## src/rtl/dec_2x4.sv

```systemverilog
// 2-to-4 one-hot decoder with registered outputs.
// The select code is {a,b}. An optional input register stage adds one cycle
// of latency. When OUT_ACTIVE_LOW is set, y is inverted; valid is not.
// There is no combinational path from any input to y or valid.
module dec_2x4 #(
    parameter bit OUT_ACTIVE_LOW = 1'b0,
    parameter bit IN_REG         = 1'b0
) (
    input  logic       SYSCLK,
    input  logic       SYSRESET,
    input  logic       a,
    input  logic       b,
    input  logic       en,
    output logic [3:0] y,
    output logic       valid
);

    // Value y takes while idle or in reset (nothing selected).
    localparam logic [3:0] Y_IDLE = OUT_ACTIVE_LOW ? 4'hF : 4'h0;

    // Inputs as seen by the decode stage (raw or registered).
    logic       a_s;
    logic       b_s;
    logic       en_s;
    logic [1:0] sel;
    logic [3:0] dec_next;
    logic [3:0] y_reg;
    logic       valid_reg;

    generate
        if (IN_REG) begin : g_in_reg
            logic a_reg;
            logic b_reg;
            logic en_reg;

            // Input stage: captures a, b, en; reset clears it so the first
            // decode after reset is a disabled one.
            always_ff @(posedge SYSCLK) begin
                if (SYSRESET) begin
                    a_reg  <= 1'b0;
                    b_reg  <= 1'b0;
                    en_reg <= 1'b0;
                end else begin
                    a_reg  <= a;
                    b_reg  <= b;
                    en_reg <= en;
                end
            end

            assign a_s  = a_reg;
            assign b_s  = b_reg;
            assign en_s = en_reg;
        end else begin : g_in_direct
            assign a_s  = a;
            assign b_s  = b;
            assign en_s = en;
        end
    endgenerate

    assign sel = {a_s, b_s};

    // One comparator per output bit. Each bit matches a distinct code, so at
    // most one bit of dec_next can be set.
    genvar gi;
    generate
        for (gi = 0; gi < 4; gi++) begin : g_dec
            assign dec_next[gi] = en_s & (sel == 2'(gi));
        end
    endgenerate

    // Output stage: registered decode with optional inversion; reset wins.
    always_ff @(posedge SYSCLK) begin
        if (SYSRESET) begin
            y_reg     <= Y_IDLE;
            valid_reg <= 1'b0;
        end else begin
            y_reg     <= OUT_ACTIVE_LOW ? ~dec_next : dec_next;
            valid_reg <= en_s;
        end
    end

    assign y     = y_reg;
    assign valid = valid_reg;

endmodule

```

## config.mk

```make
export PLATFORM = asap7
export DESIGN_NAME = dec_2x4
export DESIGN_NICKNAME = d
export VERILOG_FILES = /design/src/rtl/dec_2x4.sv
export SDC_FILE = /design/constraint.sdc
export NUM_CORES = 1
export LEC_CHECK = 0
export BUFFER_PORTS_ARGS = -buffer_cell BUFx2_ASAP7_75t_R
export CAP_MARGIN = 20
export CORE_AREA = 1 1 5.1 5.3
export CORNER = TC
export CTS_BUF_LIST = BUFx4_ASAP7_75t_R
export CTS_CLUSTER_SIZE = 16
export DETAILED_ROUTE_END_ITERATION = 16
export DIE_AREA = 0 0 6.1 6.3
export PLACE_DENSITY = 0.42
export SETUP_SLACK_MARGIN = 40.0
export SLEW_MARGIN = 20
export SYNTH_ARGS = -nofsm -noshare
export SYNTH_HDL_FRONTEND = slang
export SYNTH_SLANG_ARGS = --single-unit
```

## constraint.sdc

```tcl
# times in ps, capacitances in fF
create_clock -name SYSCLK -period 150 [get_ports SYSCLK]
set_input_delay 22.5 -clock SYSCLK [delete_from_list [all_inputs] [get_ports SYSCLK]]
set_output_delay 22.5 -clock SYSCLK [all_outputs]
set_load 1 [all_outputs]
```

==> impl_results.md, run 1 <==
- Critical path cell sequence: INVx1 > BUFx3
- Detailed-route vias per instance: 2.71
- Vias in the first global route: about 190
- Layout cell share with drive strength beyond 1: 0.656
- Clock transition at path regs: about 11 ps
- Drt drc: 0
- Critical path class: register to output port
- Die area: 38.4 sq um
- Total gr overflow: 0
- Routed wire length per instance: roughly 0.63 microns
- CTS Sinks: 5
- Worst Path Max Fanout: 1
- Setup TNS: 0 ps
- Slowest cell on the critical path: DFFHQNx1
- RSZ-0062 raised after global routing: yes
- Post-place instance area: 3.94 sq um
- Hold Slack: roughly 1.4 ps
- Iter 0 DRT Violations: 6
- Number of antenna diodes: 0
- Vias: about 170
- DP Cell Count: 57
- Sequential area share after synthesis: 0.606
- First-pass GRT wire length: 67 microns
- Syn-to-layout area delta: 86.6%
- Layout Nets: 38
- Status: complete, no violations
- Slew headroom: 0.943
- Register bit total from synthesis: 5
- Core area: around 16 sq um
- DRT Pass-1 Iters: 2
- Mapped Area: 2.41 sq um
- # port buffers: 9
- PwrDens: ~25000 mW/mm^2
- Critical path launch point type: register
- Synth Area per Inst: 0.134 sq um
- Tmin final: between 100 and 150 ps
- Post-route cell area: 4.49 sq um
- Clock Path Buffers: 2
- Worst Max-Slew Pin Slew: approximately 18 ps
- Final count of negative-setup-slack endpoints: 0
- Final ANT Viol Nets: 0
- VDD IR max: between 0.003 and 0.004 V
- Clock share of power: 0.558
- Non-Filler Instances: 62
- Routed Wire Length: 39 microns
- Syn nets: 23
- Syn Inst Count: 18
- Comb pwr share: 0.076
- Switching share of total power: 0.177
- CTS Buf Count: 3
- Post-route clock period utilization: 0.953
- Largest net degree at the start of global routing: 6
- Max_cap viols: 0
- GRT Total Usage: 0.0167
- Die Y: about 6.3 microns
- Leakage power: ~3.7 nW
- Max Freq: approximately 7000 MHz
- Hold Path Class: primary input to register
- # rows: 15
- Most frequent cells in the layout: INVx1 (6), BUFx2 (5), BUFx3 (5), DFFHQNx1 (5)
- Slowest Stage Delay on Critical Path: a little under 50 ps
- Seq pwr share: 0.366
- H-tree levels: 1
- Total power: roughly 0.11 mW
- Arr. time, crit path: 120 ps
- Die width: 6.10 microns
- CP required: around 130 ps
- Final core occ: 0.274
- CTS Root Cell: BUFx4
- Psw: approximately 0.02 mW
- GPL Wtd Cong: 0.471
- Int Pwr: 0.0930 mW
- CTS tree: built
- Final Hold Violating Endpoints: 0
- Netlist cell types: 6
- CP endpoint kind: output port
- Number of flip-flops under the largest register name: 4
- Max Slew Vio Count: 0
- I/O Pins: 10
- Commonest non-fill, non-tap cell in the layout: INVx1
- Fin worst setup slack: roughly 7 ps
- Initial Utilization: 0.147
- Yosys warns: 1
- Pre-CTS setup slack: between 40 and 50 ps
==> kinds of logic after synthesis <==
kind of cell           after synthesis  synth area share
flip-flops                           5             0.606
AND/OR/NAND/NOR                      5             0.230
buffers and inverters                8             0.164
==> power groups by stage <==
| stage | Sequential (mW) | Combinational [mW] | Clock (mW) |
|---|---|---|---|
| 5_1_grt | 0.0414 | 0.00905 | 0.0658 |
| 3_5_place_dp | 0.0424 | 0.00775 | 0 |
| 3_3_place_gp | 0.0424 | 0.00768 | 0 |
| 2_1_floorplan | 0.0423 | 0.00332 | 0 |
| 4_1_cts | 0.0414 | 0.00869 | 0.0640 |
| 6_report | 0.0414 | 0.00861 | 0.0631 |
==> synth_stat cells, drive strengths merged <==
cell type,instances,area (sq um)
INV,8,0.394
AND4,4,0.467
DFFHQN,5,1.46
AND2,1,0.0875
==> final timing paths <==
path / from / to / slack, ps / depth (start not counted)
worst max-delay path: y[3] / y[3] / 7 / 2
worst min-delay path: b / y[1] / 1 / 2
==> area by class of cell <==
class                           count  area (sq um)
Fill cell                          91          11.9
Sequential cell                     5          1.46
Tap cell                           30         0.875
Timing Repair Buffer               10         0.802
Multi-Input combinational cell      5         0.554
Clock buffer                        4         0.408
Inverter                            8         0.394
==> timing repair <==
| action | 4_1_cts | 5_1_grt |
|---|---|---|
| hold buffers | 1 | 0 |
| cloned | 0 | 0 |
| endpoints found under the setup margin | 5 | 5 |
| endpoints found under the hold margin | 2 | 0 |
| resized for setup | 5 | 0 |
| setup buffers | 0 | 0 |
==> worst max-delay path, delay by kind of cell, from the launching register on <==
kind | cells | cell delay (ps)
buf+inv | 2 | 27
flops | 1 | 49
==> metal layers <==
layer / up-vias / global-route usage / part of all wire / wire length (microns)
M7: - / 0 / 0 / 0
M6: 0 / 0 / 0 / 0
M5: 0 / 0.0283 / 0.10 / 4
M4: 5 / 0.0138 / 0.15 / 6
M3: 12 / 0.0195 / 0.33 / 13
M2: 70 / 0.0256 / 0.36 / 14
M1: 81 / - / - / -
Note: power is estimated with default switching activity, not from simulation.
==> run 2: changes to the inputs <==
==> constraint.sdc (replaced) <==
# times in ps, capacitances in fF
create_clock -name SYSCLK -period 174 [get_ports SYSCLK]
set_input_delay 26.1 -clock SYSCLK [delete_from_list [all_inputs] [get_ports SYSCLK]]
set_output_delay 26.1 -clock SYSCLK [all_outputs]
set_load 1 [all_outputs]
==> run 2 against run 1 <==
Effect of this change:
- worst hold slack better by 0.96 ps
- utilization down 0.44 points
- critical endpoint is now y[1]
- final cell count down 1.6%
- wire length unchanged
- via count up 1.8%
- final area down 1.6%
- combinational power down 18%
==> impl_results.md, run 2 (synthesis results as in run 1) <==
- Switching share of total power: 0.173
- Wire length on M4: 7 microns
- Final core occ: 0.269
- VDD IR max: roughly 0.0025 V
- Worst Path Max Fanout: 1
- # Post-CTS Setup Buffers: 0
- Arr. time, crit path: roughly 120 ps
- Leakage power: between 3 and 4 nW
- Die area: a little under 40 sq um
- Core area: roughly 16 sq um
- Drt drc: 0
- H-tree levels: 1
- Critical path launch point type: register
- Most frequent cells in the layout: INVx1 (6), BUFx3 (5), DFFHQNx1 (5)
- Commonest non-fill, non-tap cell in the layout: INVx1
- Int Pwr: between 0.07 and 0.08 mW
- Fillers: 84
- # rows: 15
- Iter 0 DRT Violations: 7
- Max Slew Vio Count: 0
- Clock Path Buffers: 2
- Final ANT Viol Nets: 0
- DRT Pass-1 Iters: 2
- Tmin final: between 100 and 150 ps
- Vias in the first global route: a little under 200
- Detailed-route vias per instance: ~2.8
- GPL Wtd Cong: approximately 0.47
- PwrDens: 21900 mW/mm^2
- CTS Root Cell: BUFx4
- Comb pwr share: 0.073
- Number of antenna diodes: 0
- Post-route clock period utilization: 0.839
- Critical path class: register to output port
- Status: complete, no violations
- First-pass GRT wire length: 68 microns
- Largest net degree at the start of global routing: 6
- Psw: between 0.015 and 0.02 mW
- GRT Total Usage: 0.0167
- Clock share of power: 0.557
- CTS tree: built
- DRT M2 WL: around 13 microns
- Syn-to-layout area delta: 83.6%
- Total gr overflow: 0
- Routed Wire Length: roughly 40 microns
- Clock transition at path regs: 11 ps
- Layout cell share with drive strength beyond 1: 0.645
- CP required: 148 ps
- Die width: 6.10 microns
- Seq pwr share: 0.369
- Final count of negative-setup-slack endpoints: 0
- Max_cap viols: 0
- Routed wire length per instance: roughly 0.64 microns
- Die Y: ~6.3 microns
- CTS Buf Count: 3
- I/O Pins: 10
- Hold Slack: between 2 and 2.5 ps
- Worst Max-Slew Pin Slew: between 15 and 20 ps
- Vias: about 170
- Setup TNS: 0 ps
- Number of flip-flops under the largest register name: 4
- Dpl hpwl: between 30 and 40 microns
- Seq. cell area: roughly 1.5 sq um
- CP endpoint kind: output port
- Layout Nets: 37
- Max Freq: just under 7000 MHz
- RSZ-0062 raised after global routing: yes
- Final Hold Violating Endpoints: 0
- CTS Sinks: 5
- M3 wire length: 13 microns
- Slew headroom: 0.944
- Area of the multi-input gates: about 0.55 sq um
- Hold Path Class: primary input to register
- # port buffers: 9
- Initial Utilization: 0.147
## run 2: changes by cell type in the layout (fill, tap and decap cells not counted), sizes merged
cell  delta
BUF      -1
## run 2: path summary, 6_finish.rpt
path / start / endpoint / slack, ps / cells past startpoint
hold / removal: a / y[3] / 2 / 2
setup / recovery: y[1] / y[1] / 28 / 2
## run 2: worst max-delay path, stage by stage (launching register included)
cell and delay, ps:
DFFHQNx1 49, INVx1 9, BUFx3 18
## run 2: timing repair
action	in CTS	in global routing
hold buffers	0	0
endpoints found under the setup margin	5	5
cloned	0	0
resized for setup	5	0
## run 2: cell type report
type	instances	area share
flip-flops and latches	5	0.330
inverters	8	0.0891
repair buffers	9	0.165
clock buffers	4	0.0924
multi-input cells	5	0.125
well taps	30	0.198
## run 2: power groups by stage
stage               logic, mW  registers (mW)  clock network [mW]
global placement      0.00658          0.0365                   0
CTS                   0.00716          0.0357              0.0544
global route          0.00745          0.0357              0.0568
floorplan             0.00286          0.0365                   0
finish                0.00707          0.0357              0.0538
detailed placement    0.00673          0.0365                   0
## run 2: metrics by stage
step                std cells  cell area [sq um]  setup WS [ps]  power, mW
global route               61               4.42           22.8      0.100
detailed placement         57               3.94           64.0     0.0432
floorplan                  18               2.41           87.9     0.0394
CTS                        61               4.42           27.2     0.0973
finish                     61               4.42           27.9     0.0966
global placement           57               3.94           64.8     0.0431
## run 2: routing by layer
metal / up-vias / global-route usage / share of wire
M3: 14 / 0.0195 / 0.33
M1: 79 / - / -
M4: 5 / 0.0195 / 0.18
M5: 0 / 0.0250 / 0.10
M6: 0 / 0 / 0
M7: - / 0 / 0
M2: 73 / 0.0235 / 0.33
==> run 3: changes to the inputs <==
==> constraint.sdc (replaced) <==
# times in ps, capacitances in fF
create_clock -name SYSCLK -period 140 [get_ports SYSCLK]
set_input_delay 21 -clock SYSCLK [delete_from_list [all_inputs] [get_ports SYSCLK]]
set_output_delay 21 -clock SYSCLK [all_outputs]
set_load 1 [all_outputs]
==> run 3 against run 2 <==
Effect of this change:
- the flow now finishes with violations (setup timing)
- utilization grew 0.89 points
- sequential cell count is the same
- non-clock buffer count up 2
- clock power up 25%
- total power up 25%
- sequential share of layout area shrank 1.1 points
- highest routed layer unchanged
==> impl_results.md, run 3 (synthesis results as in run 1) <==
- Clock transition at path regs: between 10 and 15 ps
- Worst Path Max Fanout: 1
- Number of flip-flops under the largest register name: 4
- Worst Max-Slew Pin Slew: between 15 and 20 ps
- Slew headroom: 0.945
- Slowest cell on the critical path: DFFHQNx1
- Total gr overflow: 0
- H-tree levels: 1
- Syn-to-layout area delta: 89.7%
- Largest net degree at the start of global routing: 6
- Final Hold Violating Endpoints: 0
- Max Freq: just over 7000 MHz
- CTS Sinks: 5
- First-pass GRT wire length: ~72 microns
- Critical path launch point type: register
- Die area: 38.4 sq um
- Hold Path Class: primary input to register
- Slowest Stage Delay on Critical Path: ~48 ps
- Drt drc: 0
- Core area: around 16 sq um
- Hold Slack: between 1 and 1.5 ps
- Detailed-route vias per instance: between 2 and 3
- GRT Total Usage: 0.0187
- Tmin final: between 100 and 150 ps
- CTS Root Cell: BUFx4
- Max_cap viols: 0
- Routed Wire Length: 41 microns
- Fin worst setup slack: -0.958 ps
- Routed wire length per instance: roughly 0.65 microns
- PwrDens: between 20000 and 30000 mW/mm^2
- # Post-CTS Setup Buffers: 0
- I/O Pins: 10
- CTS tree: built
- Critical path class: register to output port
- Layout cell share with drive strength beyond 1: 0.667
- Final core occ: 0.278
- Die Y: approximately 6.3 microns
- # port buffers: 9
- DRT Pass-1 Iters: 2
- RSZ-0062 raised after global routing: yes
- GPL Wtd Cong: roughly 0.47
- Vias in the first global route: between 150 and 200
- Leakage power: approximately 3.7 nW
- Die width: ~6 microns
- Post-route clock period utilization: 1.01
- Iter 0 DRT Violations: 2
- DP Cell Count: 57
- Layout Nets: 39
- Final ANT Viol Nets: 0
- Arr. time, crit path: 120 ps
- CP endpoint kind: output port
- Max Slew Vio Count: 0
- CTS Buf Count: 3
- Initial Utilization: 0.147
- Clock Path Buffers: 2
- CP required: around 120 ps
- VDD IR max: between 0.003 and 0.004 V
- Number of antenna diodes: 0
- Non-Filler Instances: 63
- Status: finished with violations
- Most frequent cells in the layout: INVx1 (6), BUFx2 (6), BUFx3 (5), DFFHQNx1 (5)
- Failing checks: setup timing
- Vias: around 180
- Critical path cell sequence: INVx1 > BUFx3
- # rows: 15
- Final count of negative-setup-slack endpoints: 5
-- run 3: per-stage QoR --
step | worst slack (ps) | TNS (ps) | cell area (sq um) | total power [mW]
floorplan | 59.0 | 0 | 2.41 | 0.0489
global placement | 36.0 | 0 | 3.94 | 0.0536
detailed placement | 34.7 | 0 | 3.94 | 0.0537
CTS | -1.97 | -6.92 | 4.49 | 0.122
global route | -7.48 | -26.3 | 4.56 | 0.126
finish | -0.958 | -2.96 | 4.56 | 0.121
-- run 3: area by class of cell --
| cell class | instances | area (sq um) |
|---|---|---|
| inverter | 8 | 0.394 |
| clock buffer | 4 | 0.408 |
| tap | 30 | 0.875 |
| timing repair buffer | 11 | 0.875 |
| fill | 90 | 11.8 |
| multi-input combinational | 5 | 0.554 |
| sequential | 5 | 1.46 |
-- run 3: routing by layer --
metal	up-vias	global-route usage	share of wire	wire, microns
M1	83	-	-	-
M6	0	0	0	0
M4	9	0.0183	0.22	9
M7	-	0	0	0
M5	0	0.0348	0.15	6
M2	72	0.0266	0.29	12
M3	13	0.0187	0.29	12
-- run 3: where the power goes --
part	leakage (nW)	switching [mW]	total (mW)	internal (mW)
Clock	0.477	0.0166	0.0671	0.0505
Combinational	2.15	0.00418	0.00969	0.00551
Sequential	1.11	0.000336	0.0443	0.0440
Total	3.75	0.0212	0.121	0.100
-- run 3: path summary, 6_finish.rpt --
kind                  endpoint  cells after the start  from
worst min-delay path      y[3]                      2    en
worst max-delay path      y[3]                      2  y[3]
-- run 3: critical path: cells and delay by family (launching register included) --
family                 cells  cell delay [ps]
buffers and inverters      2               27
flip-flops                 1               48
-- run 3: what timing repair did --
action | in CTS | in global routing
hold endpoints to repair | 2 | 2
resized for setup | 5 | 0
hold buffers | 1 | 1
setup endpoints to repair | 5 | 5
